This design was run with modified .lib files in place of the original ASAP7 PDK's. Gate delays, capacitances and power were changed (see the excerpt below), so these are not the results of the original ASAP7. The PDK's .lef, .gds and wire RC files are unchanged.

`config.mk`:
```
export PLATFORM = asap7
export DESIGN_NAME = rob_multi_commit_flat
export DESIGN_NICKNAME = d
export VERILOG_FILES = /design/src/rtl/qu_pkg.sv /design/src/rtl/rob_multi_commit_if.sv /design/src/rtl/rob_commit_select.sv /design/src/rtl/rob_multi_commit.sv /design/src/flat_wrapper.sv
export SDC_FILE = /design/constraint.sdc
export NUM_CORES = 1
export LEC_CHECK = 0
export ABC_AREA = 1
export BUFFER_PORTS_ARGS = -buffer_cell BUFx2_ASAP7_75t_R
export CAP_MARGIN = 25
export CELL_PAD_IN_SITES_DETAIL_PLACEMENT = 0
export CELL_PAD_IN_SITES_GLOBAL_PLACEMENT = 2
export CORE_MARGIN = 1
export CORE_UTILIZATION = 37
export CORNER = WC
export CTS_CLUSTER_DIAMETER = 25
export DETAILED_ROUTE_END_ITERATION = 6
export PLACE_DENSITY_LB_ADDON = 0.15
export SETUP_SLACK_MARGIN = 30.0
export SLEW_MARGIN = 20
export SYNTH_ARGS = -nofsm -noshare
export SYNTH_HDL_FRONTEND = slang
export SYNTH_SLANG_ARGS = --single-unit
export WC_NLDM_LIB_FILES = /design/modified/asap7sc7p5t_AO_RVT_SS_nldm_211120.lib /design/modified/asap7sc7p5t_INVBUF_RVT_SS_nldm_220122.lib /design/modified/asap7sc7p5t_OA_RVT_SS_nldm_211120.lib /design/modified/asap7sc7p5t_SIMPLE_RVT_SS_nldm_211120.lib /design/modified/asap7sc7p5t_SEQ_RVT_SS_nldm_220123.lib
```
`constraint.sdc`:
```
# times in ps, capacitances in fF
create_clock -name clk -period 690 [get_ports clk]
set_clock_uncertainty 10 [all_clocks]
set_input_delay 69 -clock clk [delete_from_list [all_inputs] [get_ports clk]]
set_output_delay 69 -clock clk [all_outputs]
set_load 1 [all_outputs]
```
`src/rtl/qu_pkg.sv`:
```
// Shared Qu back-end types: physical register file address/data and the ROB entry record.
package qu_pkg;

  localparam int PHY_RF_ADDR_W = 6;
  localparam int PHY_RF_DATA_W = 32;

  typedef logic [PHY_RF_ADDR_W-1:0] phy_rf_addr_t;
  typedef logic [PHY_RF_DATA_W-1:0] phy_rf_data_t;

  typedef struct packed {
    logic         valid;
    logic         done;
    logic         has_dest;
    phy_rf_addr_t dest;
    phy_rf_data_t value;
  } rob_entry_t;

endpackage

```
`src/rtl/rob_multi_commit_if.sv`:
```
// Dispatch, completion and commit-side signals of the multi-commit reorder buffer.
interface rob_multi_commit_if #(
  parameter int ROB_DEPTH    = 8,
  parameter int COMMIT_WIDTH = 2,
  parameter int NUM_WB       = 2
);
  import qu_pkg::*;

  localparam int ADDR_W = $clog2(ROB_DEPTH);
  localparam int CNT_W  = $clog2(ROB_DEPTH) + 1;

  typedef logic [ADDR_W-1:0] rob_addr_t;

  logic                               rob_incr_tail_ptr;
  logic                               rob_alloc_has_dest;
  phy_rf_addr_t                       rob_alloc_dest;
  logic                               rob_flush;
  logic         [NUM_WB-1:0]          wb_en;
  rob_addr_t    [NUM_WB-1:0]          wb_rob_addr;
  phy_rf_data_t [NUM_WB-1:0]          wb_value;

  rob_addr_t                          rob_tail_ptr;
  logic                               rob_full;
  logic                               rob_empty;
  logic         [CNT_W-1:0]           rob_count;
  logic         [COMMIT_WIDTH-1:0]    phy_rf_wr_en;
  phy_rf_addr_t [COMMIT_WIDTH-1:0]    phy_rf_wr_addr;
  phy_rf_data_t [COMMIT_WIDTH-1:0]    phy_rf_wr_data;
  logic         [COMMIT_WIDTH-1:0]    busy_table_wr_en;
  phy_rf_addr_t [COMMIT_WIDTH-1:0]    busy_table_wr_addr;
  logic         [COMMIT_WIDTH-1:0]    busy_table_wr_data;

  modport master (
    output rob_incr_tail_ptr, rob_alloc_has_dest, rob_alloc_dest, rob_flush,
           wb_en, wb_rob_addr, wb_value,
    input  rob_tail_ptr, rob_full, rob_empty, rob_count,
           phy_rf_wr_en, phy_rf_wr_addr, phy_rf_wr_data,
           busy_table_wr_en, busy_table_wr_addr, busy_table_wr_data
  );

  modport slave (
    input  rob_incr_tail_ptr, rob_alloc_has_dest, rob_alloc_dest, rob_flush,
           wb_en, wb_rob_addr, wb_value,
    output rob_tail_ptr, rob_full, rob_empty, rob_count,
           phy_rf_wr_en, phy_rf_wr_addr, phy_rf_wr_data,
           busy_table_wr_en, busy_table_wr_addr, busy_table_wr_data
  );

endinterface

```
`src/rtl/rob_commit_select.sv`:
```
// Counts the run of valid&done entries starting at head, capped by commit width and occupancy.
module rob_commit_select #(
  parameter int ROB_DEPTH    = 8,
  parameter int COMMIT_WIDTH = 2
) (
  input  logic [ROB_DEPTH-1:0]                            valid,
  input  logic [ROB_DEPTH-1:0]                            done,
  input  logic [$clog2(ROB_DEPTH)-1:0]                    head,
  input  logic [$clog2(ROB_DEPTH):0]                      count,
  output logic [$clog2(COMMIT_WIDTH+1)-1:0]               k,
  output logic [COMMIT_WIDTH-1:0][$clog2(ROB_DEPTH)-1:0]  idx
);

  localparam int ADDR_W = $clog2(ROB_DEPTH);
  localparam int CNT_W  = $clog2(ROB_DEPTH) + 1;

  logic stop;

  // NOTE: every variable gets a default before the loop so no path leaves it unassigned (no latch).
  always_comb begin
    k    = '0;
    idx  = '0;
    stop = 1'b0;
    for (int j = 0; j < COMMIT_WIDTH; j++) begin
      // Index arithmetic truncates to ADDR_W bits, which is the modulo wrap.
      idx[j] = head + ADDR_W'(j);
      if (!stop && (CNT_W'(j) < count) && valid[idx[j]] && done[idx[j]]) begin
        k = k + 1'b1;
      end else begin
        stop = 1'b1;
      end
    end
  end

endmodule

```
`src/rtl/rob_multi_commit.sv`:
```
// Reorder buffer with NUM_WB completion ports and in-order retire of up to COMMIT_WIDTH entries per cycle.
module rob_multi_commit
  import qu_pkg::*;
#(
  parameter int ROB_DEPTH    = 8,
  parameter int COMMIT_WIDTH = 2,
  parameter int NUM_WB       = 2
) (
  input  logic               clk,
  input  logic               rst,
  rob_multi_commit_if.slave  rob
);

  localparam int ADDR_W = $clog2(ROB_DEPTH);
  localparam int CNT_W  = $clog2(ROB_DEPTH) + 1;
  localparam int KW     = $clog2(COMMIT_WIDTH + 1);

  typedef logic [ADDR_W-1:0] rob_addr_t;

  rob_entry_t entry_q [ROB_DEPTH];
  rob_entry_t entry_d [ROB_DEPTH];

  rob_addr_t  head_q,  head_d;
  rob_addr_t  tail_q,  tail_d;
  logic [CNT_W-1:0] count_q, count_d;

  logic         [COMMIT_WIDTH-1:0] wr_en_q,   wr_en_d;
  phy_rf_addr_t [COMMIT_WIDTH-1:0] wr_addr_q, wr_addr_d;
  phy_rf_data_t [COMMIT_WIDTH-1:0] wr_data_q, wr_data_d;

  logic [ROB_DEPTH-1:0]           entry_valid;
  logic [ROB_DEPTH-1:0]           entry_done;
  logic [KW-1:0]                  commit_k;
  rob_addr_t [COMMIT_WIDTH-1:0]   commit_idx;
  logic                           full;
  logic                           alloc_ok;

  always_comb begin
    entry_valid = '0;
    entry_done  = '0;
    for (int i = 0; i < ROB_DEPTH; i++) begin
      entry_valid[i] = entry_q[i].valid;
      entry_done[i]  = entry_q[i].done;
    end
  end

  rob_commit_select #(
    .ROB_DEPTH    (ROB_DEPTH),
    .COMMIT_WIDTH (COMMIT_WIDTH)
  ) u_commit_select (
    .valid (entry_valid),
    .done  (entry_done),
    .head  (head_q),
    .count (count_q),
    .k     (commit_k),
    .idx   (commit_idx)
  );

  assign full     = (count_q == CNT_W'(ROB_DEPTH));
  assign alloc_ok = rob.rob_incr_tail_ptr && !full;

  always_comb begin
    entry_d   = entry_q;
    head_d    = head_q;
    tail_d    = tail_q;
    count_d   = count_q;
    wr_en_d   = '0;
    wr_addr_d = '0;
    wr_data_d = '0;

    // Ascending port order lets the highest-indexed port win on an address collision.
    for (int i = 0; i < NUM_WB; i++) begin
      if (rob.wb_en[i] && entry_q[rob.wb_rob_addr[i]].valid) begin
        entry_d[rob.wb_rob_addr[i]].done  = 1'b1;
        entry_d[rob.wb_rob_addr[i]].value = rob.wb_value[i];
      end
    end

    for (int j = 0; j < COMMIT_WIDTH; j++) begin
      if (KW'(j) < commit_k) begin
        wr_en_d[j]                    = entry_q[commit_idx[j]].has_dest;
        wr_addr_d[j]                  = entry_q[commit_idx[j]].dest;
        wr_data_d[j]                  = entry_q[commit_idx[j]].value;
        entry_d[commit_idx[j]].valid  = 1'b0;
        entry_d[commit_idx[j]].done   = 1'b0;
      end
    end
    head_d = head_q + ADDR_W'(commit_k);

    // The tail slot is never valid while not full, so it cannot collide with a retiring entry.
    if (alloc_ok) begin
      entry_d[tail_q] = '{valid:    1'b1,
                          done:     1'b0,
                          has_dest: rob.rob_alloc_has_dest,
                          dest:     rob.rob_alloc_dest,
                          value:    '0};
      tail_d = tail_q + 1'b1;
    end
    count_d = count_q + CNT_W'(alloc_ok) - CNT_W'(commit_k);

    if (rob.rob_flush) begin
      for (int i = 0; i < ROB_DEPTH; i++) begin
        entry_d[i].valid = 1'b0;
        entry_d[i].done  = 1'b0;
      end
      head_d    = '0;
      tail_d    = '0;
      count_d   = '0;
      wr_en_d   = '0;
      wr_addr_d = '0;
      wr_data_d = '0;
    end
  end

  // NOTE: state updates use non-blocking assignments so every flop samples the pre-edge value.
  always_ff @(posedge clk or negedge rst) begin
    if (!rst) begin
      head_q    <= '0;
      tail_q    <= '0;
      count_q   <= '0;
      wr_en_q   <= '0;
      wr_addr_q <= '0;
      wr_data_q <= '0;
      // NOTE: the whole entry array is reset, payload included, so no X ever reaches commit data.
      entry_q   <= '{default: '0};
    end else begin
      head_q    <= head_d;
      tail_q    <= tail_d;
      count_q   <= count_d;
      wr_en_q   <= wr_en_d;
      wr_addr_q <= wr_addr_d;
      wr_data_q <= wr_data_d;
      entry_q   <= entry_d;
    end
  end

  assign rob.rob_tail_ptr       = tail_q;
  assign rob.rob_full           = full;
  assign rob.rob_empty          = (count_q == '0);
  assign rob.rob_count          = count_q;
  assign rob.phy_rf_wr_en       = wr_en_q;
  assign rob.phy_rf_wr_addr     = wr_addr_q;
  assign rob.phy_rf_wr_data     = wr_data_q;
  assign rob.busy_table_wr_en   = wr_en_q;
  assign rob.busy_table_wr_addr = wr_addr_q;
  assign rob.busy_table_wr_data = '0;

endmodule
```
`src/flat_wrapper.sv`:
```
// flat-port wrapper written by rule: the top's interface ports become plain ports
module rob_multi_commit_flat import qu_pkg::*;
#(
  parameter int ROB_DEPTH    = 8,
  parameter int COMMIT_WIDTH = 2,
  parameter int NUM_WB       = 2
)
  (clk, rst, rob_rob_incr_tail_ptr, rob_rob_alloc_has_dest, rob_rob_alloc_dest, rob_rob_flush, rob_wb_en, rob_wb_rob_addr, rob_wb_value, rob_rob_tail_ptr, rob_rob_full, rob_rob_empty, rob_rob_count, rob_phy_rf_wr_en, rob_phy_rf_wr_addr, rob_phy_rf_wr_data, rob_busy_table_wr_en, rob_busy_table_wr_addr, rob_busy_table_wr_data);
  rob_multi_commit_if #(.ROB_DEPTH(ROB_DEPTH), .COMMIT_WIDTH(COMMIT_WIDTH), .NUM_WB(NUM_WB)) rob_i ();
  input  logic clk;
  input  logic rst;
  input wire logic [$bits(rob_i.rob_incr_tail_ptr)-1:0] rob_rob_incr_tail_ptr;
  input wire logic [$bits(rob_i.rob_alloc_has_dest)-1:0] rob_rob_alloc_has_dest;
  input wire logic [$bits(rob_i.rob_alloc_dest)-1:0] rob_rob_alloc_dest;
  input wire logic [$bits(rob_i.rob_flush)-1:0] rob_rob_flush;
  input wire logic [$bits(rob_i.wb_en)-1:0] rob_wb_en;
  input wire logic [$bits(rob_i.wb_rob_addr)-1:0] rob_wb_rob_addr;
  input wire logic [$bits(rob_i.wb_value)-1:0] rob_wb_value;
  output wire logic [$bits(rob_i.rob_tail_ptr)-1:0] rob_rob_tail_ptr;
  output wire logic [$bits(rob_i.rob_full)-1:0] rob_rob_full;
  output wire logic [$bits(rob_i.rob_empty)-1:0] rob_rob_empty;
  output wire logic [$bits(rob_i.rob_count)-1:0] rob_rob_count;
  output wire logic [$bits(rob_i.phy_rf_wr_en)-1:0] rob_phy_rf_wr_en;
  output wire logic [$bits(rob_i.phy_rf_wr_addr)-1:0] rob_phy_rf_wr_addr;
  output wire logic [$bits(rob_i.phy_rf_wr_data)-1:0] rob_phy_rf_wr_data;
  output wire logic [$bits(rob_i.busy_table_wr_en)-1:0] rob_busy_table_wr_en;
  output wire logic [$bits(rob_i.busy_table_wr_addr)-1:0] rob_busy_table_wr_addr;
  output wire logic [$bits(rob_i.busy_table_wr_data)-1:0] rob_busy_table_wr_data;
  assign rob_i.rob_incr_tail_ptr = rob_rob_incr_tail_ptr;
  assign rob_i.rob_alloc_has_dest = rob_rob_alloc_has_dest;
  assign rob_i.rob_alloc_dest = rob_rob_alloc_dest;
  assign rob_i.rob_flush = rob_rob_flush;
  assign rob_i.wb_en = rob_wb_en;
  assign rob_i.wb_rob_addr = rob_wb_rob_addr;
  assign rob_i.wb_value = rob_wb_value;
  assign rob_rob_tail_ptr = rob_i.rob_tail_ptr;
  assign rob_rob_full = rob_i.rob_full;
  assign rob_rob_empty = rob_i.rob_empty;
  assign rob_rob_count = rob_i.rob_count;
  assign rob_phy_rf_wr_en = rob_i.phy_rf_wr_en;
  assign rob_phy_rf_wr_addr = rob_i.phy_rf_wr_addr;
  assign rob_phy_rf_wr_data = rob_i.phy_rf_wr_data;
  assign rob_busy_table_wr_en = rob_i.busy_table_wr_en;
  assign rob_busy_table_wr_addr = rob_i.busy_table_wr_addr;
  assign rob_busy_table_wr_data = rob_i.busy_table_wr_data;
  rob_multi_commit #(.ROB_DEPTH(ROB_DEPTH), .COMMIT_WIDTH(COMMIT_WIDTH), .NUM_WB(NUM_WB)) u_core (.clk(clk), .rst(rst), .rob(rob_i));
endmodule
```
`asap7_excerpts/config.mk`:
```
# Excerpt of asap7/config.mk
# A value set with ?= is a default, which the design's own settings replace.
export DONT_USE_CELLS          = *x1p*_ASAP7* *xp*_ASAP7*
export DONT_USE_CELLS          += SDF* ICG*
export IO_PLACER_H             ?= M4
export IO_PLACER_V             ?= M5
export MIN_ROUTING_LAYER       ?= M2
export MIN_CLK_ROUTING_LAYER   ?= M4
export MAX_ROUTING_LAYER       ?= M7
```
`asap7_excerpts/tech.lef`:
```
# Excerpt of asap7/lef/asap7_tech_1x_201209.lef
LAYER M2
  TYPE ROUTING ;
  DIRECTION HORIZONTAL ;
  WIDTH 0.018 ;
  PITCH 0.045 0.036 ;
END M2
LAYER M3
  TYPE ROUTING ;
  DIRECTION VERTICAL ;
  PITCH 0.036 ;
  WIDTH 0.018 ;
END M3
LAYER M4
  TYPE ROUTING ;
  DIRECTION HORIZONTAL ;
  PITCH 0.048 ;
  WIDTH 0.024 ;
END M4
LAYER M5
  TYPE ROUTING ;
  DIRECTION VERTICAL ;
  PITCH 0.048 ;
  WIDTH 0.024 ;
END M5
LAYER M6
  TYPE ROUTING ;
  DIRECTION HORIZONTAL ;
  PITCH 0.064 ;
  WIDTH 0.032 ;
END M6
LAYER M7
  TYPE ROUTING ;
  DIRECTION VERTICAL ;
  PITCH 0.064 ;
  WIDTH 0.032 ;
  TYPE ROUTING ;
  DIRECTION VERTICAL ;
END M7
# Excerpt of asap7/lef/asap7sc7p5t_28_R_1x_220121a.lef
SITE asap7sc7p5t
  CLASS CORE ;
  SIZE 0.054 BY 0.270 ;
END asap7sc7p5t
```
`asap7_excerpts/setRC.tcl`:
```
# Excerpt of asap7/setRC.tcl
# kohm/um and fF/um, for estimates until the routed wires are extracted.
set_layer_rc -layer M2 -resistance 4.62311E-02 -capacitance 1.84542E-01
set_layer_rc -layer M3 -resistance 3.63251E-02 -capacitance 1.53955E-01
set_layer_rc -layer M4 -resistance 2.03083E-02 -capacitance 1.89434E-01
set_layer_rc -layer M5 -resistance 1.93005E-02 -capacitance 1.71593E-01
set_layer_rc -layer M6 -resistance 1.18619E-02 -capacitance 1.76146E-01
set_layer_rc -layer M7 -resistance 1.25311E-02 -capacitance 1.47030E-01
set_wire_rc -signal -resistance 3.23151E-02 -capacitance 1.73323E-01
set_wire_rc -clock -resistance 5.13971E-02 -capacitance 1.44549E-01
```
`asap7_excerpts/modified/cells.lib`:
```
/* Modified .lib (not the original ASAP7 values) */
/* Excerpt of the modified library that the flow read. Cells: for some kinds of gate, the type with
   the most instances after synthesis (run 1). It also covers part of the worst setup path after
   layout (run 1). Some of that path's arcs have their delay table, with only the index points near
   the path's slews and loads. Of an arc's conditions, only those that set its delay on the path are
   kept. The other tables are samples, cut to their first index points. Units and nominal
   conditions, the same in each file, are given once. Everything else is left out. */
/* /design/modified/asap7sc7p5t_AO_RVT_SS_nldm_211120.lib (modified) */
library (asap7sc7p5t_AO_RVT_SS_nldm_211120) {
  delay_model : table_lookup;
  capacitive_load_unit (1,ff);
  leakage_power_unit : "1pW";
  time_unit : "1ps";
  voltage_unit : "1V";
  nom_voltage : 0.63;
  lu_table_template (delay_template_7x7_x1) {
    variable_1 : input_net_transition;
    variable_2 : total_output_net_capacitance;
  }
  power_lut_template (power_template_7x7_x1) {
    variable_1 : input_transition_time;
    variable_2 : total_output_net_capacitance;
  }
  cell (AO21x1_ASAP7_75t_R) {
    area : 0.08748;
    leakage_power () {
      value : 1292.41;
    }
    pin (Y) {
      direction : output;
      function : "(A1 * A2) + (B)";
      internal_power () {
        related_pin : "B";
        when : "(!A1 * !A2)";
        rise_power (power_template_7x7_x1) {
          index_1 ("5, 10");
          index_2 ("0.72, 1.44, 2.88");
          values ( \
            "0.15275, 0.157761, 0.16159", \
            "0.148325, 0.15353, 0.157721" \
          );
        }
      }
    }
    pin (A1) {
      direction : input;
      capacitance : 0.565957;
      rise_capacitance : 0.565957;
      fall_capacitance : 0.557766;
    }
    pin (A2) {
      direction : input;
      capacitance : 0.581077;
      rise_capacitance : 0.580815;
      fall_capacitance : 0.581077;
    }
    pin (B) {
      direction : input;
      capacitance : 0.582055;
      rise_capacitance : 0.577875;
      fall_capacitance : 0.582055;
    }
  }
  cell (AOI21x1_ASAP7_75t_R) {
    area : 0.11664;
    pin (Y) {
      direction : output;
      function : "(!A1 * !B) + (!A2 * !B)";
      timing () {
        related_pin : "A1";
        timing_sense : negative_unate;
        timing_type : combinational;
        cell_fall (delay_template_7x7_x1) {
          index_1 ("10, 20");
          index_2 ("1.44, 2.88");
          values ( \
            "13.5172, 19.0067", \
            "16.3952, 21.6924" \
          );
        }
      }
    }
    pin (A1) {
      direction : input;
      capacitance : 1.1324;
      rise_capacitance : 1.12289;
      fall_capacitance : 1.1324;
    }
    pin (A2) {
      direction : input;
      capacitance : 0.973887;
      rise_capacitance : 0.973887;
      fall_capacitance : 0.971413;
    }
    pin (B) {
      direction : input;
      capacitance : 1.17298;
      rise_capacitance : 1.17298;
      fall_capacitance : 1.17066;
    }
  }
}
/* /design/modified/asap7sc7p5t_INVBUF_RVT_SS_nldm_220122.lib (modified) */
library (asap7sc7p5t_INVBUF_RVT_SS_nldm_211120) {
  lu_table_template (delay_template_7x7_x1) {
    variable_1 : input_net_transition;
    variable_2 : total_output_net_capacitance;
  }
  cell (BUFx2_ASAP7_75t_R) {
    area : 0.0729;
    leakage_power () {
      value : 1961.34;
    }
    pin (Y) {
      direction : output;
      function : "A";
    }
    pin (A) {
      direction : input;
      capacitance : 0.39507;
      rise_capacitance : 0.39507;
      fall_capacitance : 0.394973;
    }
  }
  cell (BUFx6f_ASAP7_75t_R) {
    area : 0.1458;
    pin (Y) {
      direction : output;
      function : "A";
      timing () {
        related_pin : "A";
        timing_sense : positive_unate;
        timing_type : combinational;
        cell_fall (delay_template_7x7_x1) {
          index_1 ("10, 20, 40, 80");
          index_2 ("2.88, 5.76, 11.52");
          values ( \
            "35.2019, 39.8139, 47.5753", \
            "40.0434, 44.7476, 52.595", \
            "49.6074, 54.3437, 62.15", \
            "63.6908, 68.7832, 77.0552" \
          );
        }
      }
    }
    pin (A) {
      direction : input;
      capacitance : 0.873007;
      rise_capacitance : 0.873007;
      fall_capacitance : 0.872056;
    }
  }
  cell (INVx1_ASAP7_75t_R) {
    area : 0.04374;
    leakage_power () {
      value : 742.516;
    }
    pin (Y) {
      direction : output;
      function : "!A";
      timing () {
        related_pin : "A";
        timing_sense : negative_unate;
        timing_type : combinational;
        cell_rise (delay_template_7x7_x1) {
          index_1 ("5, 10");
          index_2 ("0.72, 1.44, 2.88");
          values ( \
            "10.8303, 15.9394, 26.0278", \
            "12.759, 17.9034, 28.0033" \
          );
        }
      }
    }
    pin (A) {
      direction : input;
      capacitance : 0.480376;
      rise_capacitance : 0.480376;
      fall_capacitance : 0.479833;
    }
  }
}
/* /design/modified/asap7sc7p5t_OA_RVT_SS_nldm_211120.lib (modified) */
library (asap7sc7p5t_OA_RVT_SS_nldm_211120) {
  lu_table_template (delay_template_7x7_x1) {
    variable_1 : input_net_transition;
    variable_2 : total_output_net_capacitance;
  }
  cell (OA21x2_ASAP7_75t_R) {
    area : 0.10206;
    leakage_power () {
      value : 2720.29;
    }
    pin (Y) {
      direction : output;
      function : "(A1 * B) + (A2 * B)";
    }
    pin (A1) {
      direction : input;
      capacitance : 0.471965;
      rise_capacitance : 0.467665;
      fall_capacitance : 0.471965;
    }
    pin (A2) {
      direction : input;
      capacitance : 0.49949;
      rise_capacitance : 0.49949;
      fall_capacitance : 0.498773;
    }
    pin (B) {
      direction : input;
      capacitance : 0.489079;
      rise_capacitance : 0.489079;
      fall_capacitance : 0.483503;
    }
  }
  cell (OAI21x1_ASAP7_75t_R) {
    area : 0.11664;
    pin (Y) {
      direction : output;
      function : "(!A1 * !A2) + (!B)";
      timing () {
        related_pin : "A2";
        timing_sense : negative_unate;
        timing_type : combinational;
        cell_fall (delay_template_7x7_x1) {
          index_1 ("20, 40");
          index_2 ("1.44, 2.88");
          values ( \
            "19.5275, 26.2493", \
            "24.3201, 31.8724" \
          );
        }
      }
    }
    pin (A1) {
      direction : input;
      capacitance : 0.945981;
      rise_capacitance : 0.945981;
      fall_capacitance : 0.937002;
    }
    pin (A2) {
      direction : input;
      capacitance : 0.804418;
      rise_capacitance : 0.804418;
      fall_capacitance : 0.802699;
    }
    pin (B) {
      direction : input;
      capacitance : 1.07416;
      rise_capacitance : 1.07331;
      fall_capacitance : 1.07416;
    }
  }
}
/* /design/modified/asap7sc7p5t_SIMPLE_RVT_SS_nldm_211120.lib (modified) */
library (asap7sc7p5t_SIMPLE_RVT_SS_nldm_211120) {
  lu_table_template (delay_template_7x7_x1) {
    variable_1 : input_net_transition;
    variable_2 : total_output_net_capacitance;
  }
  power_lut_template (power_template_7x7_x1) {
    variable_1 : input_transition_time;
    variable_2 : total_output_net_capacitance;
  }
  cell (AND3x1_ASAP7_75t_R) {
    area : 0.08748;
    leakage_power () {
      value : 1326.86;
    }
    pin (Y) {
      direction : output;
      function : "(A * B * C)";
    }
    pin (A) {
      direction : input;
      capacitance : 0.565128;
      rise_capacitance : 0.563457;
      fall_capacitance : 0.565128;
    }
    pin (B) {
      direction : input;
      capacitance : 0.526467;
      rise_capacitance : 0.526467;
      fall_capacitance : 0.517044;
    }
    pin (C) {
      direction : input;
      capacitance : 0.525653;
      rise_capacitance : 0.525653;
      fall_capacitance : 0.514409;
    }
  }
  cell (AND4x1_ASAP7_75t_R) {
    area : 0.10206;
    pin (Y) {
      direction : output;
      function : "(A * B * C * D)";
      timing () {
        related_pin : "A";
        timing_sense : positive_unate;
        timing_type : combinational;
        cell_rise (delay_template_7x7_x1) {
          index_1 ("40, 80, 160");
          index_2 ("0.72, 1.44");
          values ( \
            "64.8226, 73.4293", \
            "77.8607, 86.7566", \
            "96.8702, 105.926" \
          );
        }
      }
    }
    pin (A) {
      direction : input;
      capacitance : 0.569653;
      rise_capacitance : 0.568975;
      fall_capacitance : 0.569653;
    }
    pin (B) {
      direction : input;
      capacitance : 0.526269;
      rise_capacitance : 0.526269;
      fall_capacitance : 0.517196;
    }
    pin (C) {
      direction : input;
      capacitance : 0.522528;
      rise_capacitance : 0.522528;
      fall_capacitance : 0.511877;
    }
    pin (D) {
      direction : input;
      capacitance : 0.542275;
      rise_capacitance : 0.542275;
      fall_capacitance : 0.530246;
    }
  }
  cell (FAx1_ASAP7_75t_R) {
    area : 0.20412;
    leakage_power () {
      value : 1753.18;
    }
    pin (CON) {
      direction : output;
      function : "(!A * !B) + (!A * !CI) + (!B * !CI)";
      timing () {
        related_pin : "A";
        timing_sense : negative_unate;
        timing_type : combinational;
        cell_rise (delay_template_7x7_x1) {
          index_1 ("5, 10");
          index_2 ("0.72, 1.44, 2.88");
          values ( \
            "29.8948, 39.4585, 58.4251", \
            "31.6411, 41.234, 60.246" \
          );
        }
      }
    }
    pin (SN) {
      direction : output;
      function : "(A * B * !CI) + (A * !B * CI) + (!A * B * CI) + (!A * !B * !CI)";
    }
    pin (A) {
      direction : input;
      capacitance : 1.58053;
      rise_capacitance : 1.58053;
      fall_capacitance : 1.57743;
    }
    pin (B) {
      direction : input;
      capacitance : 1.72938;
      rise_capacitance : 1.72843;
      fall_capacitance : 1.72938;
    }
    pin (CI) {
      direction : input;
      capacitance : 1.31233;
      rise_capacitance : 1.30801;
      fall_capacitance : 1.31233;
    }
  }
  cell (NAND2x1_ASAP7_75t_R) {
    area : 0.08748;
    leakage_power () {
      value : 611.94;
    }
    pin (Y) {
      direction : output;
      function : "(!A) + (!B)";
      timing () {
        related_pin : "A";
        timing_sense : negative_unate;
        timing_type : combinational;
        cell_rise (delay_template_7x7_x1) {
          index_1 ("5, 10");
          index_2 ("0.72, 1.44");
          values ( \
            "20.2289, 26.6432", \
            "22.4509, 28.9203" \
          );
        }
      }
    }
    pin (A) {
      direction : input;
      capacitance : 0.924899;
      rise_capacitance : 0.924899;
      fall_capacitance : 0.89242;
    }
    pin (B) {
      direction : input;
      capacitance : 0.924444;
      rise_capacitance : 0.924352;
      fall_capacitance : 0.924444;
    }
  }
  cell (NOR2x1_ASAP7_75t_R) {
    area : 0.08748;
    leakage_power () {
      value : 919.72;
    }
    pin (Y) {
      direction : output;
      function : "(!A * !B)";
      timing () {
        related_pin : "A";
        timing_sense : negative_unate;
        timing_type : combinational;
        cell_rise (delay_template_7x7_x1) {
          index_1 ("20, 40");
          index_2 ("0.72, 1.44, 2.88");
          values ( \
            "23.9229, 30.0583, 42.1388", \
            "28.9844, 36.2811, 48.9732" \
          );
        }
      }
      internal_power () {
        related_pin : "B";
        rise_power (power_template_7x7_x1) {
          index_1 ("5, 10");
          index_2 ("0.72, 1.44, 2.88");
          values ( \
            "0.180854, 0.183486, 0.184931", \
            "0.176005, 0.179162, 0.181803" \
          );
        }
      }
    }
    pin (A) {
      direction : input;
      capacitance : 0.752164;
      rise_capacitance : 0.730474;
      fall_capacitance : 0.752164;
    }
    pin (B) {
      direction : input;
      capacitance : 0.764523;
      rise_capacitance : 0.764523;
      fall_capacitance : 0.763145;
    }
  }
  cell (OR3x1_ASAP7_75t_R) {
    area : 0.08748;
    leakage_power () {
      value : 636.922;
    }
    pin (Y) {
      direction : output;
      function : "(A) + (B) + (C)";
      timing () {
        related_pin : "A";
        timing_sense : positive_unate;
        timing_type : combinational;
        cell_rise (delay_template_7x7_x1) {
          index_1 ("5, 10, 20");
          index_2 ("0.72, 1.44, 2.88");
          values ( \
            "18.8658, 23.6451, 32.8034", \
            "20.5761, 25.379, 34.5804", \
            "23.9869, 28.7643, 37.8611" \
          );
        }
      }
    }
    pin (A) {
      direction : input;
      capacitance : 0.604097;
      rise_capacitance : 0.604097;
      fall_capacitance : 0.603283;
    }
    pin (B) {
      direction : input;
      capacitance : 0.561993;
      rise_capacitance : 0.55474;
      fall_capacitance : 0.561993;
    }
    pin (C) {
      direction : input;
      capacitance : 0.562566;
      rise_capacitance : 0.552739;
      fall_capacitance : 0.562566;
    }
  }
  cell (TIEHIx1_ASAP7_75t_R) {
    area : 0.04374;
    leakage_power () {
      value : 1.18495;
    }
    pin (H) {
      direction : output;
      function : "1";
    }
  }
  cell (XNOR2x2_ASAP7_75t_R) {
    area : 0.16038;
    pin (Y) {
      direction : output;
      function : "(A * B) + (!A * !B)";
      timing () {
        related_pin : "A";
        timing_sense : negative_unate;
        timing_type : combinational;
        when : "!B";
        cell_rise (delay_template_7x7_x1) {
          index_1 ("10, 20, 40");
          index_2 ("5.76, 11.52, 23.04");
          values ( \
            "57.3411, 75.2583, 110.75", \
            "59.764, 77.6697, 113.161", \
            "64.143, 82.0441, 117.559" \
          );
        }
      }
    }
    pin (A) {
      direction : input;
      capacitance : 0.811972;
      rise_capacitance : 0.811239;
      fall_capacitance : 0.811972;
    }
    pin (B) {
      direction : input;
      capacitance : 0.772912;
      rise_capacitance : 0.772912;
      fall_capacitance : 0.696283;
    }
  }
  cell (XOR2x2_ASAP7_75t_R) {
    area : 0.16038;
    leakage_power () {
      value : 2830.72;
    }
    pin (Y) {
      direction : output;
      function : "(A * !B) + (!A * B)";
    }
    pin (A) {
      direction : input;
      capacitance : 0.762529;
      rise_capacitance : 0.705156;
      fall_capacitance : 0.762529;
    }
    pin (B) {
      direction : input;
      capacitance : 0.81104;
      rise_capacitance : 0.81104;
      fall_capacitance : 0.803837;
    }
  }
}
/* /design/modified/asap7sc7p5t_SEQ_RVT_SS_nldm_220123.lib (modified) */
library (asap7sc7p5t_SEQ_RVT_SS_nldm_220123) {
  lu_table_template (delay_template_7x7) {
    variable_1 : input_net_transition;
    variable_2 : total_output_net_capacitance;
  }
  power_lut_template (passive_power_template_7x1) {
    variable_1 : input_transition_time;
  }
  cell (DFFASRHQNx1_ASAP7_75t_R) {
    area : 0.37908;
    leakage_power () {
      value : 3603.95;
    }
    pin (QN) {
      direction : output;
      function : "IQN";
      timing () {
        related_pin : "CLK";
        timing_sense : non_unate;
        timing_type : rising_edge;
        cell_fall (delay_template_7x7) {
          index_1 ("20, 40");
          index_2 ("0.72, 1.44, 2.88");
          values ( \
            "99.6196, 110.466, 126.942", \
            "107.63, 118.475, 134.963" \
          );
        }
      }
    }
    pin (CLK) {
      direction : input;
      capacitance : 0.368885;
      rise_capacitance : 0.368885;
      fall_capacitance : 0.368387;
      internal_power () {
        when : "(!D * !RESETN * !SETN * !QN)";
        rise_power (passive_power_template_7x1) {
          index_1 ("5, 10");
          values ( \
            "0.333261, 0.330793" \
          );
        }
      }
    }
    pin (D) {
      direction : input;
      capacitance : 0.448639;
      rise_capacitance : 0.448639;
      fall_capacitance : 0.443439;
    }
    pin (RESETN) {
      direction : input;
      capacitance : 0.598421;
      rise_capacitance : 0.598421;
      fall_capacitance : 0.595906;
    }
    pin (SETN) {
      direction : input;
      capacitance : 0.872448;
      rise_capacitance : 0.872448;
      fall_capacitance : 0.872015;
    }
    ff (IQN,IQNN) {
      clear : "!SETN";
      clocked_on : "CLK";
      next_state : "!D";
      preset : "!RESETN";
    }
  }
}
```
(results with the modified .lib)
Cells and area after synthesis (run 1), for the excerpt's cell types
Cells by type
  AO21x1: number 591, total area 51.701 um^2
  INVx1: number 429, total area 18.764 um^2
  DFFASRHQNx1: number 416, total area 157.697 um^2
  NOR2x1: number 389, total area 34.030 um^2
  AOI21x1: number 290, total area 33.826 um^2
  BUFx2: number 274, total area 19.975 um^2
  OR3x1: number 80, total area 6.998 um^2
  AND3x1: number 65, total area 5.686 um^2
  OA21x2: number 52, total area 5.307 um^2
  AND4x1: number 43, total area 4.389 um^2
  NAND2x1: number 43, total area 3.762 um^2
  OAI21x1: number 22, total area 2.566 um^2
  XOR2x2: number 5, total area 0.802 um^2
  BUFx6f: number 5, total area 0.729 um^2
  XNOR2x2: number 2, total area 0.321 um^2
  FAx1: number 1, total area 0.204 um^2
  TIEHIx1: number 1, total area 0.044 um^2
  types not in the excerpt (22): number 441, total area 56.541 um^2
  all cells: number 3149, total area 403.341 um^2

Cell delays on the worst setup path of the routed design (run 1)
Loads are pin plus wire capacitance. Wire resistance can move a delay away from a plain table lookup.
Start of the path
  path kind: register to register
  clock arrival at the launching flip-flop: 203.5 ps
Arcs
  DFFASRHQNx1: arc CLK -> QN, edge in and out rise -> fall, input wire delay 0.0 ps, input transition 31.0 ps, fanout 2, load capacitance 1.90 fF, cell delay 120.1 ps, arrival at the output 323.6 ps
  BUFx6f: arc A -> Y, edge in and out fall -> fall, input wire delay 0.1 ps, input transition 58.6 ps, fanout 7, load capacitance 9.04 fF, cell delay 65.3 ps, arrival at the output 389.0 ps
  BUFx6f: arc A -> Y, edge in and out fall -> fall, input wire delay 0.5 ps, input transition 34.2 ps, fanout 3, load capacitance 3.00 fF, cell delay 47.0 ps, arrival at the output 436.5 ps
  XNOR2x2: arc A -> Y, edge in and out fall -> rise, input wire delay 0.1 ps, input transition 17.8 ps, fanout 6, load capacitance 7.56 fF, cell delay 64.3 ps, arrival at the output 500.9 ps
  BUFx6f: arc A -> Y, edge in and out rise -> rise, input wire delay 1.2 ps, input transition 61.1 ps, fanout 1, load capacitance 1.30 fF, cell delay 49.3 ps, arrival at the output 551.4 ps
  AOI21x1: arc A1 -> Y, edge in and out rise -> fall, input wire delay 0.1 ps, input transition 16.3 ps, fanout 2, load capacitance 1.98 fF, cell delay 17.3 ps, arrival at the output 568.8 ps
  NOR2x1: arc A -> Y, edge in and out fall -> rise, input wire delay 0.1 ps, input transition 24.1 ps, fanout 1, load capacitance 1.01 fF, cell delay 27.5 ps, arrival at the output 596.4 ps
  OAI21x1: arc A2 -> Y, edge in and out rise -> fall, input wire delay 0.1 ps, input transition 35.4 ps, fanout 2, load capacitance 2.78 fF, cell delay 30.0 ps, arrival at the output 626.5 ps
  NOR2x2: arc B -> Y, edge in and out fall -> rise, input wire delay 0.2 ps, input transition 42.3 ps, fanout 9, load capacitance 11.88 fF, cell delay 73.5 ps, arrival at the output 700.2 ps
  BUFx6f: arc A -> Y, edge in and out rise -> rise, input wire delay 3.5 ps, input transition 125.3 ps, fanout 9, load capacitance 10.52 fF, cell delay 80.7 ps, arrival at the output 784.4 ps
  AND4x1: arc A -> Y, edge in and out rise -> rise, input wire delay 4.3 ps, input transition 52.0 ps, fanout 1, load capacitance 1.33 fF, cell delay 76.1 ps, arrival at the output 864.8 ps
End of the path
  arrival time: 865.0 ps
  required time: 831.3 ps
  slack: -33.6 ps

(results with the modified .lib)
==> load_flow_metrics.sql, run 1 <==
INSERT INTO impl_metrics (metric_group, metric, value, unit) VALUES
('sta', 'final_critical_path_setup_slack', '-33.6', 'ps'),
('floorplanning', 'floorplan.io_pins', '186', ''),
('floorplanning', 'die_height', '35.0', 'µm'),
('pwr', 'power.ir.vdd_worst', '0.00246', 'V'),
('finish', 'finish.instance_area', '477', 'µm²'),
('logic_synthesis', 'synth-seq-cells', '416', ''),
('logic_synthesis', 'main_combinational_cell_family_by_area_after_synthesis', 'compound AO/OA/AOI/OAI gates', ''),
('logic_synthesis', 'netlist_instances', '3149', ''),
('logic_synthesis', 'mapped_avg_cell_area', '0.128', 'µm²'),
('finish', 'num_antenna_cells', '0', ''),
('detailed_routing', 'postRouteWirelength', '14400', 'µm'),
('logic_synthesis', 'synth.top_cell.area_share', '39.1', '%'),
('setup_path', 'worst-endpoint-arrival', '865', 'ps'),
('floorplanning', 'placementRows', '121', ''),
('logic_synthesis', 'cell_accounting_for_the_most_synthesized_area', 'DFFASRHQNx1_ASAP7_75t_R', ''),
('detailed_routing', 'post_drt_wl_per_cell', '3.46', 'µm'),
('logic_synthesis', 'synth_compound_area_share', '34.9', '%'),
('sta', 'total_count_of_hold_check_failures_in_the_final_report', '0', ''),
('logic_synthesis', 'synth.yosys.seq_area_share', '39.1', '%'),
('global_routing', 'grt_use_total', '13.5', '%'),
('min_path', 'worst_hold_path_type', 'input port to flop', ''),
('logic_synthesis', 'synthTopCellsByArea', 'DFFASRHQNx1_ASAP7_75t_R (39%), AO21x1_ASAP7_75t_R (13%), NOR2x1_ASAP7_75t_R (8.4%)', ''),
('setup_path', 'timing.critical_path.fanout_max', '9', ''),
('placed_design', 'pre_cts_slack', '-49.8', 'ps'),
('logic_synthesis', 'synth.cells.most_frequent', 'AO21x1_ASAP7_75t_R (591), INVx1_ASAP7_75t_R (429), DFFASRHQNx1_ASAP7_75t_R (416)', ''),
('logic_synthesis', 'synth.distinct_cells', '39', ''),
('sta', 'clock.fmax', '1.38', 'GHz'),
('setup_path', 'rr_worst_depth', '10', ''),
('global_routing', 'first_global_vias', '29500', ''),
('placed_design', 'port_buffers', '183', ''),
('detailed_routing', 'routed_via_density', '8.26', ''),
('logic_synthesis', 'async_flop_share', '100', '%'),
('logic_synthesis', 'synthSimpleGateAreaFrac', '14.4', '%'),
('setup_path', 'criticalPathCategory', 'flop to flop', ''),
('sta', 'min_period_over_period', '105', '%'),
('detailed_routing', 'routed_antenna_nets', '0', ''),
('pwr', 'power_per_cell_area', '5050', 'nW/µm²'),
('sta', 'rsz0062_at_grt', 'true', ''),
('detailed_routing', 'drt_drc_violations_left', '0', ''),
('floorplanning', 'die_w', '35.0', 'µm'),
('finish', 'areaGrowthSynthToFinish', '18.2', '%'),
('clocking', 'clock-root-buffer', 'BUFx8_ASAP7_75t_R', ''),
('sta', 'worst_pin_slew', '236', 'ps'),
('clocking', 'cts_buffer_depth', '3', ''),
('placed_design', 'placement.cell_area', '445', 'µm²'),
('clocking', 'clock-sinks', '416', ''),
('sta', 'setup_viol_count_final', '37', ''),
('clocking', 'worst_skew_pair.late_latency', '205', 'ps'),
('sta', 'post-route-min-period', '724', 'ps'),
('logic_synthesis', 'syn_area', '403', 'µm²'),
('logic_synthesis', 'post_synthesis_share_of_cell_area_spent_on_xor_and_xnor_gates', '0.278', '%'),
('pwr', 'leakagePower', '5600', 'nW'),
('floorplanning', 'core_footprint', '1080', 'µm²'),
('global_routing', 'grt.overflow.total', '0', ''),
('sta', 'worst_slew_margin_rel', '26.3', '%'),
('logic_synthesis', 'yosys.area_share.adder', '0.0506', '%'),
('run_status', 'failed_checks', 'negative setup slack', ''),
('clocking', 'worst_setup_hold_path_clk_slew', '31', 'ps'),
('min_path', 'worst_hold_path.num_cells', '6', ''),
('global_routing', 'first_pass_grt_wire_length', '19900', 'µm'),
('sta', 'number_of_max_slew_violations_in_the_final_report', '0', ''),
('run_status', 'outcome', 'complete, but fails checks', ''),
('clocking', 'cts_max_level', '1', ''),
('clocking', 'tritoncts', 'built', ''),
('placed_design', 'gp_congestion', '0.586', ''),
('finish', 'drive_gt1_share', '21.0', '%'),
('setup_path', 'nature_of_the_critical_path_endpoint', 'flop', ''),
('floorplanning', 'starting_utilization_of_the_core_area', '37.5', '%'),
('logic_synthesis', 'ys_warn_count', '1', ''),
('floorplanning', 'fp.dieArea', '1230', 'µm²'),
('sta', 'fin_setup_tns', '-503', 'ps');
metrics by stage:
stage / total power [mW] / util [%] / hold WS [ps]
final: 2.41 / 44.3 / 14.2
after global routing: 2.47 / 44.3 / 1.32
after CTS: 2.40 / 43.9 / 0.210
after detailed placement: 1.91 / 41.4 / 97.0
after global placement: 1.91 / 41.4 / 96.6
after floorplan: 1.82 / - / 26.2
path summary, 6_finish.rpt:
kind	start	end	slack [ps]
max	u_core.head_q[0]	u_core.rob.phy_rf_wr_data[43]	-34
min	rob_wb_value[34]	u_core.entry_q[125]	14
max reg2reg	u_core.head_q[0]	u_core.rob.phy_rf_wr_data[43]	-34
min reg2reg	u_core.entry_q[54]	u_core.entry_q[54]	97
max in group asynchronous	rst	u_core.entry_q[177]	444
min in group asynchronous	rst	u_core.entry_q[227]	40
cell usage in the layout (no fill, tap or decap), drive strengths merged:
cell	synthesis	routed
AND2	8	8
AND3	65	65
AND4	43	43
AO21	591	591
AO22	141	141
AO221	36	36
AO32	5	5
AOI21	290	291
AOI211	9	9
AOI22	39	39
AOI221	5	5
BUF	339	602
DFFASRHQN	416	416
FA	1	1
INV	435	452
NAND2	45	45
NAND3	1	1
NOR2	394	394
OA21	52	52
OA211	43	43
OA22	22	22
OAI21	22	22
OAI22	45	45
OR2	3	3
OR3	80	80
OR4	10	10
TIEHI	1	416
TIELO	1	2
XNOR2	2	2
XOR2	5	5
layer usage:
layer | track usage (%) | vias to the layer above | routed length, µm
M1 | - | 11600 | -
M2 | 32.6 | 19900 | 5530
M3 | 28.0 | 2580 | 7040
M4 | 3.25 | 254 | 1500
M5 | 1.76 | 10 | 258
M6 | 0.0150 | 6 | 2
M7 | 0.154 | - | 18
worst max-delay path, stage by stage (launching register included):
cell and delay, ps:
DFFASRHQNx1_ASAP7_75t_R 120, BUFx6f_ASAP7_75t_R 65, BUFx6f_ASAP7_75t_R 47, XNOR2x2_ASAP7_75t_R 64, BUFx6f_ASAP7_75t_R 49, AOI21x1_ASAP7_75t_R 17
NOR2x1_ASAP7_75t_R 28, OAI21x1_ASAP7_75t_R 30, NOR2x2_ASAP7_75t_R 73, BUFx6f_ASAP7_75t_R 81, AND4x1_ASAP7_75t_R 76
cell families (layout without fill, tap and decap cells):
family,after synthesis,in the layout
AOI/OAI and AO/OA,1300,1301
buffers and inverters,774,1054
and+or+nand+nor,649,649
DFF,416,416
xor gates and xnor gates,7,7
other,2,418
adders and majority gates,1,1
power by group:
| part | internal [mW] | switching, mW |
|---|---|---|
| clock | 0.281 | 0.197 |
| combinational | 0.478 | 0.293 |
| sequential | 1.05 | 0.0970 |
| total | 1.81 | 0.587 |
timing repair:
action                                  CTS  global route
setup buffers                             8            10
hold buffers                            164             2
pin swaps                                 9             7
gates cloned                              3             5
hold endpoints to repair                461             5
endpoints found under the setup margin  236           312
state kept, by name (all words and copies together) (netlist names):
register,flops
u_core.rob.busy_table_wr_addr,12
u_core.entry_done,8
u_core.rob.rob_count,4
u_core.rob.phy_rf_wr_data,64
u_core.head_q,3
u_core.entry_q,320
u_core.rob.busy_table_wr_en,2
u_core.rob.rob_tail_ptr,3
cell type report:
| class | count | area (µm²) |
|---|---|---|
| Timing Repair inverter | 1 | 0.0583 |
| Clock buffer | 40 | 10.4 |
| Inverter | 435 | 19.7 |
| Fill cell | 5619 | 599 |
| Timing Repair Buffer | 562 | 59.2 |
| Clock inverter | 16 | 1.09 |
| Tie cell | 418 | 18.3 |
| Tap cell | 303 | 8.84 |
| Multi-Input combinational cell | 1958 | 201 |
| Sequential cell | 416 | 158 |
Power figures use the tool's default switching activity.
==> inputs of run 2 (changes only) <==
Settings changed: BUFFER_PORTS_ARGS -buffer_cell BUFx2_ASAP7_75t_R to -buffer_cell BUFx3_ASAP7_75t_R.
(results with the modified .lib)
==> load_flow_metrics.sql, run 2 (same netlist as run 1, synthesis figures left out) <==
INSERT INTO impl_metrics (metric_group, metric, value, unit) VALUES
('clocking', 'tritoncts', 'built', ''),
('clocking', 'worst_skew_pair.late_latency', '210', 'ps'),
('sta', 'setup_viol_count_final', '25', ''),
('sta', 'worst_slew_margin_rel', '27.3', '%'),
('clocking', 'worst_setup_hold_path_clk_slew', '31', 'ps'),
('setup_path', 'start_kind', 'flop', ''),
('finish', 'largest_reg_flops', '320', ''),
('detailed_routing', 'drt-m2-wl', '5500', 'µm'),
('floorplanning', 'die_height', '35.0', 'µm'),
('setup_path', 'timing.critical_path.fanout_max', '6', ''),
('min_path', 'timing.hold.worst.start', 'rob_wb_value[23]', ''),
('finish', 'layout_nets', '3948', ''),
('sta', 'total_count_of_hold_check_failures_in_the_final_report', '0', ''),
('sta', 'hold_slack', '12.0', 'ps'),
('detailed_routing', 'dr_total_vias', '34300', ''),
('floorplanning', 'placementRows', '121', ''),
('detailed_routing', 'post_drt_wl_per_cell', '3.37', 'µm'),
('setup_path', 'worst_setup_path_startpoint', 'u_core.head_q[0]', ''),
('placed_design', 'gp_congestion', '0.591', ''),
('sta', 'number_of_max_slew_violations_in_the_final_report', '0', ''),
('detailed_routing', 'routed_via_density', '8.17', ''),
('min_path', 'worst_hold_path_type', 'input port to flop', ''),
('global_routing', 'grt_use_total', '13.3', '%'),
('detailed_routing', 'routed_antenna_nets', '0', ''),
('sta', 'post-route-min-period', '721', 'ps'),
('min_path', 'worst_hold_path.num_cells', '6', ''),
('finish', 'commonest_cells_after_routing_fill_and_taps_aside', 'AO21x1_ASAP7_75t_R (591), DFFASRHQNx1_ASAP7_75t_R (416), TIEHIx1_ASAP7_75t_R (416)', ''),
('finish', 'layout.core_utilization', '45.0', '%'),
('finish', 'areaGrowthSynthToFinish', '20.0', '%'),
('finish', 'fillerInstances', '5638', ''),
('clocking', 'cts_buffer_depth', '3', ''),
('job', 'max-cap-violations', '0', ''),
('run_status', 'outcome', 'complete, but fails checks', ''),
('sta', 'final_critical_path_setup_slack', '-30.5', 'ps'),
('global_routing', 'first_global_vias', '29700', ''),
('clocking', 'cts_buffers', '31', ''),
('clocking', 'cts_max_level', '1', ''),
('floorplanning', 'floorplan.io_pins', '186', ''),
('floorplanning', 'die_w', '35.0', 'µm'),
('setup_path', 'r2r_slack', '-31', 'ps'),
('floorplanning', 'starting_utilization_of_the_core_area', '37.5', '%'),
('run_status', 'failed_checks', 'negative setup slack', ''),
('sta', 'clock.fmax', '1.39', 'GHz'),
('finish', 'layout.cells.most_common', 'AO21x1_ASAP7_75t_R', ''),
('detailed_routing', 'detailroute.wirelength.m3', '6870', 'µm'),
('pwr', 'power.ir.vdd_worst', '0.00235', 'V'),
('placed_design', 'dp_hpwl', '9310', 'µm'),
('detailed_routing', 'postRouteWirelength', '14100', 'µm'),
('global_routing', 'first_pass_grt_wire_length', '19700', 'µm'),
('setup_path', 'rr_worst_depth', '13', ''),
('finish', 'num_antenna_cells', '0', ''),
('finish', 'drive_gt1_share', '21.8', '%'),
('placed_design', 'port_buffers', '183', ''),
('setup_path', 'criticalPathCategory', 'flop to flop', ''),
('sta', 'worst_pin_slew', '233', 'ps'),
('pwr', 'power_per_cell_area', '5020', 'nW/µm²'),
('setup_path', 'timing.rr.start', 'u_core.head_q[0]', ''),
('detailed_routing', 'drtIter0Drc', '760', ''),
('floorplanning', 'core_footprint', '1080', 'µm²'),
('clocking', 'clock-root-buffer', 'BUFx8_ASAP7_75t_R', ''),
('global_routing', 'grt.overflow.total', '0', ''),
('global_routing', 'maximum_number_of_pins_on_one_net_before_global_route_repair', '63', ''),
('finish', 'top_register_by_number_of_flip_flops', 'u_core.entry_q', ''),
('sta', 'min_period_over_period', '104', '%'),
('detailed_routing', 'drt-pass1-iter-count', '4', ''),
('clocking', 'clock-sinks', '416', ''),
('floorplanning', 'fp.dieArea', '1230', 'µm²'),
('detailed_routing', 'drt_drc_violations_left', '0', ''),
('detailed_routing', 'm4WireLength', '1480', 'µm'),
('setup_path', 'worst-endpoint-arrival', '882', 'ps'),
('pwr', 'leakagePower', '5880', 'nW'),
('sta', 'rsz0062_at_grt', 'true', ''),
('setup_path', 'nature_of_the_critical_path_endpoint', 'flop', ''),
('setup_path', 'worst_ep_required_time', '851', 'ps');
## run 2: cell types whose count changed in the layout (fill, tap and decap cells not counted), moves of 10 or more
cell,previous run,this run
BUFx12f_ASAP7_75t_R,13,23
BUFx3_ASAP7_75t_R,1,183
BUFx6f_ASAP7_75t_R,185,195
BUFx2_ASAP7_75t_R,349,195
## run 2: path summary, 6_finish.rpt
kind / end
worst max register to register: u_core.rob.rob_count[1]
max in group asynchronous: u_core.entry_q[272]
worst min-delay path: u_core.entry_q[146]
min in group asynchronous: u_core.entry_q[161]
worst max-delay path: u_core.rob.rob_count[1]
worst min register to register: u_core.entry_q[100]
## run 2: power by group
part | internal (mW) | switching (mW) | total, mW
registers | 1.05 | 0.0960 | 1.15
logic | 0.488 | 0.296 | 0.788
clock network | 0.284 | 0.207 | 0.491
total | 1.82 | 0.599 | 2.43
## run 2: per-layer routing
metal | track usage (%) | vias up | part of all wire, %
M4 | 3.02 | 246 | 10
M1 | - | 11600 | -
M7 | 0.0407 | - | 0
M6 | 0.00500 | 0 | 0
M3 | 27.4 | 2492 | 49
M5 | 1.79 | 2 | 1.9
M2 | 32.6 | 19900 | 39
## run 2: critical path, cell delays in order, from the launching register on
cell,delay [ps]
DFFASRHQNx1_ASAP7_75t_R,131
BUFx6f_ASAP7_75t_R,66
BUFx6f_ASAP7_75t_R,43
XOR2x2_ASAP7_75t_R,70
OAI21x1_ASAP7_75t_R,32
AOI21x1_ASAP7_75t_R,21
OAI21x1_ASAP7_75t_R,21
AOI21x1_ASAP7_75t_R,34
BUFx6f_ASAP7_75t_R,50
NAND2x2_ASAP7_75t_R,19
XOR2x2_ASAP7_75t_R,46
INVx2_ASAP7_75t_R,17
FAx1_ASAP7_75t_R,69
AND2x2_ASAP7_75t_R,51
## run 2: per-stage QoR
step	setup WS, ps	std cells	area [µm²]	setup TNS (ps)	power, mW
3_3_place_gp	-29.5	3900	448	-68.0	1.91
4_1_cts	-16.9	4170	479	-32.9	2.42
5_1_grt	-47.4	4192	484	-948	2.49
3_5_place_dp	-29.9	3900	448	-142	1.92
2_1_floorplan	3.79	3565	422	0	1.82
6_report	-30.5	4192	484	-340	2.43
## run 2: repair_timing
item                                   in CTS  in global routing
setup endpoints to repair                 227                217
endpoints found under the hold margin     731                  6
hold buffers                              195                  1
pin swaps                                  12                 15
gates cloned                                2                  5
setup buffers                              15                 16
## run 2: final cells by class
| class | instances | area, µm² | share of cell area, % |
|---|---|---|---|
| multi-input combinational | 1957 | 201 | 41.5 |
| tap | 303 | 8.84 | 1.82 |
| inverter | 435 | 19.7 | 4.07 |
| tie | 418 | 18.3 | 3.78 |
| sequential | 416 | 158 | 32.6 |
| clock buffer | 36 | 10.0 | 2.07 |
| timing repair inverter | 1 | 0.0583 | 0.0120 |
| clock inverter | 22 | 2.19 | 0.452 |
| timing repair buffer | 604 | 66.2 | 13.7 |
==> inputs of run 3 (changes only) <==
Settings changed: CORE_UTILIZATION 37 to 41.
Clock period 690 ps to 740 ps, I/O delays scaled along.
(results with the modified .lib)
==> load_flow_metrics.sql, run 3 (same netlist as run 1, synthesis figures left out) <==
INSERT INTO impl_metrics (metric_group, metric, value, unit) VALUES
('run_status', 'outcome', 'finished clean', ''),
('setup_path', 'worst-endpoint-arrival', '849', 'ps'),
('setup_path', 'cpLargestDelayFamily', 'buffers and inverters', ''),
('sta', 'total_count_of_hold_check_failures_in_the_final_report', '0', ''),
('detailed_routing', 'drt-pass1-iter-count', '5', ''),
('detailed_routing', 'routed_via_density', '8.28', ''),
('global_routing', 'first_global_vias', '29500', ''),
('sta', 'number_of_max_slew_violations_in_the_final_report', '0', ''),
('setup_path', 'crit_path_top_delay_cell', 'DFFASRHQNx1_ASAP7_75t_R', ''),
('finish', 'top_register_by_number_of_flip_flops', 'u_core.entry_q', ''),
('floorplanning', 'floorplan.io_pins', '186', ''),
('finish', 'fillerInstances', '5087', ''),
('pwr', 'power.share.combinational', '32.4', '%'),
('floorplanning', 'die_w', '33.4', 'µm'),
('setup_path', 'worst_ep_required_time', '887', 'ps'),
('detailed_routing', 'routed_antenna_nets', '0', ''),
('setup_path', 'nature_of_the_critical_path_endpoint', 'flop', ''),
('setup_path', 'cp_slowest_stage_delay', '115', 'ps'),
('pwr', 'leakagePower', '5480', 'nW'),
('setup_path', 'cp_cell_sequence', 'BUFx6f, BUFx4f, NAND2x1, AOI21x1, OAI21x1, AOI21x1, NAND2x2, NOR2x2, BUFx6f, INVx2, NOR2x1, AO21x1, INVx1, AND3x1', ''),
('setup_path', 'start_kind', 'flop', ''),
('placed_design', 'dp_hpwl', '8770', 'µm'),
('sta', 'hold_slack', '6.52', 'ps'),
('finish', 'layout.cells.most_common', 'AO21x1_ASAP7_75t_R', ''),
('setup_path', 'worst-path-buf-inv', '5', ''),
('detailed_routing', 'dr_total_vias', '34200', ''),
('floorplanning', 'fp.dieArea', '1110', 'µm²'),
('clocking', 'cts_buffer_depth', '3', ''),
('job', 'max-cap-violations', '0', ''),
('detailed_routing', 'drtIter0Drc', '897', ''),
('min_path', 'worst_hold_path_type', 'input port to async pin', ''),
('floorplanning', 'placementRows', '115', ''),
('finish', 'largest_reg_flops', '320', ''),
('clocking', 'clock-sinks', '416', ''),
('pwr', 'share_clk_of_total_power', '20.3', '%'),
('sta', 'fin_setup_tns', '0', 'ps'),
('floorplanning', 'core_footprint', '972', 'µm²'),
('sta', 'min_period_over_period', '94.9', '%'),
('floorplanning', 'starting_utilization_of_the_core_area', '41.5', '%'),
('clocking', 'cts_max_level', '1', ''),
('placed_design', 'gp_congestion', '0.604', ''),
('finish', 'commonest_cells_after_routing_fill_and_taps_aside', 'AO21x1_ASAP7_75t_R (591), DFFASRHQNx1_ASAP7_75t_R (416), TIEHIx1_ASAP7_75t_R (416)', ''),
('detailed_routing', 'drt_drc_violations_left', '0', ''),
('global_routing', 'maximum_number_of_pins_on_one_net_before_global_route_repair', '75', ''),
('pwr', 'power.ir.vdd_worst', '0.00204', 'V'),
('sta', 'clock.fmax', '1.42', 'GHz'),
('floorplanning', 'die_height', '33.4', 'µm'),
('detailed_routing', 'postRouteWirelength', '13700', 'µm'),
('finish', 'areaGrowthSynthToFinish', '17.6', '%'),
('pwr', 'power_per_cell_area', '4780', 'nW/µm²'),
('pwr', 'cellInternalPower', '1.71', 'mW'),
('placed_design', 'port_buffers', '183', ''),
('clocking', 'worst_setup_hold_path_clk_slew', '32', 'ps'),
('finish', 'layout_nets', '3898', ''),
('clocking', 'worst_skew_pair.late_latency', '206', 'ps'),
('clocking', 'tritoncts', 'built', ''),
('detailed_routing', 'post_drt_wl_per_cell', '3.33', 'µm'),
('setup_path', 'criticalPathCategory', 'flop to flop', ''),
('finish', 'layout.core_utilization', '48.8', '%'),
('clocking', 'clock-root-buffer', 'BUFx8_ASAP7_75t_R', ''),
('setup_path', 'timing.critical_path.fanout_max', '7', ''),
('sta', 'setup_viol_count_final', '0', ''),
('pwr', 'power_switching_share', '24.3', '%'),
('sta', 'worst_slew_margin_rel', '23.9', '%'),
('global_routing', 'grt.overflow.total', '0', ''),
('finish', 'drive_gt1_share', '20.5', '%'),
('global_routing', 'first_pass_grt_wire_length', '19400', 'µm'),
('finish', 'num_antenna_cells', '0', ''),
('global_routing', 'grt_use_total', '14.4', '%'),
('pwr', 'net-switching-power', '550', 'µW'),
('clocking', 'cts_buffers', '31', ''),
('sta', 'worst_pin_slew', '244', 'ps'),
('sta', 'post-route-min-period', '702', 'ps'),
('sta', 'rsz0062_at_grt', 'true', ''),
('pwr', 'sequential_share_of_power', '47.4', '%');
-- run 3: cell count changes in the layout (fill, tap and decap cells not counted), sizes merged --
cell,before,now
NOR2,394,395
BUF,640,600
INV,456,444
-- run 3: area by class of cell --
| type | instances | area (µm²) | area share (%) |
|---|---|---|---|
| well taps | 288 | 8.40 | 1.77 |
| tie cells | 418 | 18.3 | 3.85 |
| clock buffers | 46 | 11.0 | 2.33 |
| multi-input cells | 1958 | 201 | 42.3 |
| repair buffers | 554 | 57.1 | 12.0 |
| flip-flops and latches | 416 | 158 | 33.2 |
| inverters | 435 | 19.6 | 4.13 |
| clock inverters | 11 | 1.40 | 0.295 |
-- run 3: per-layer routing --
metal / global-route usage, % / wire (µm) / vias to the layer above
M3: 29.3 / 6610 / 2732
M7: 0 / 0 / -
M4: 3.46 / 1660 / 243
M6: 0 / 0 / 0
M1: - / - / 11500
M5: 1.65 / 225 / 0
M2: 35.6 / 5240 / 19600
-- run 3: power groups by stage --
stage               combinational (mW)  clock, mW  sequential, mW
global route                     0.761      0.480            1.08
CTS                              0.726      0.462            1.07
detailed placement               0.697          0            1.09
floorplan                        0.621          0            1.07
finish                           0.734      0.460            1.07
global placement                 0.691          0            1.09
-- run 3: timing repair --
action                     CTS  global route
setup buffers                7             8
hold endpoints to repair   690             0
hold buffers               199             0
pin swaps                    3             5
cloned                       0             3
setup endpoints to repair   25            98
-- run 3: worst paths after layout --
path / slack (ps) / cells after the start / to / startpoint
worst max register to register: 38 / 14 / u_core.head_q[1] / u_core.head_q[0]
max in group asynchronous: 383 / 7 / u_core.rob.phy_rf_wr_data[13] / rst
worst min-delay path: 7 / 5 / u_core.entry_q[230] / rst
min in group clk: 15 / 6 / u_core.entry_q[256] / rob_wb_value[42]
worst max-delay path: 38 / 14 / u_core.head_q[1] / u_core.head_q[0]
worst min register to register: 98 / 2 / u_core.entry_q[190] / u_core.entry_q[190]
-- run 3: worst min-delay path: stages --
cell and delay, ps:
BUFx2_ASAP7_75t_R 26, BUFx2_ASAP7_75t_R 33, BUFx2_ASAP7_75t_R 37, BUFx12f_ASAP7_75t_R 38
BUFx6f_ASAP7_75t_R 74
-- run 3: stage by stage --
stage / power, mW / worst slack (ps) / instance area, µm² / instances
finish: 2.27 / 37.8 / 474 / 4126
CTS: 2.26 / 30.7 / 471 / 4112
global placement: 1.78 / 19.6 / 442 / 3849
floorplan: 1.69 / 44.7 / 422 / 3565
global route: 2.32 / 25.3 / 474 / 4126
detailed placement: 1.79 / 15.4 / 442 / 3849
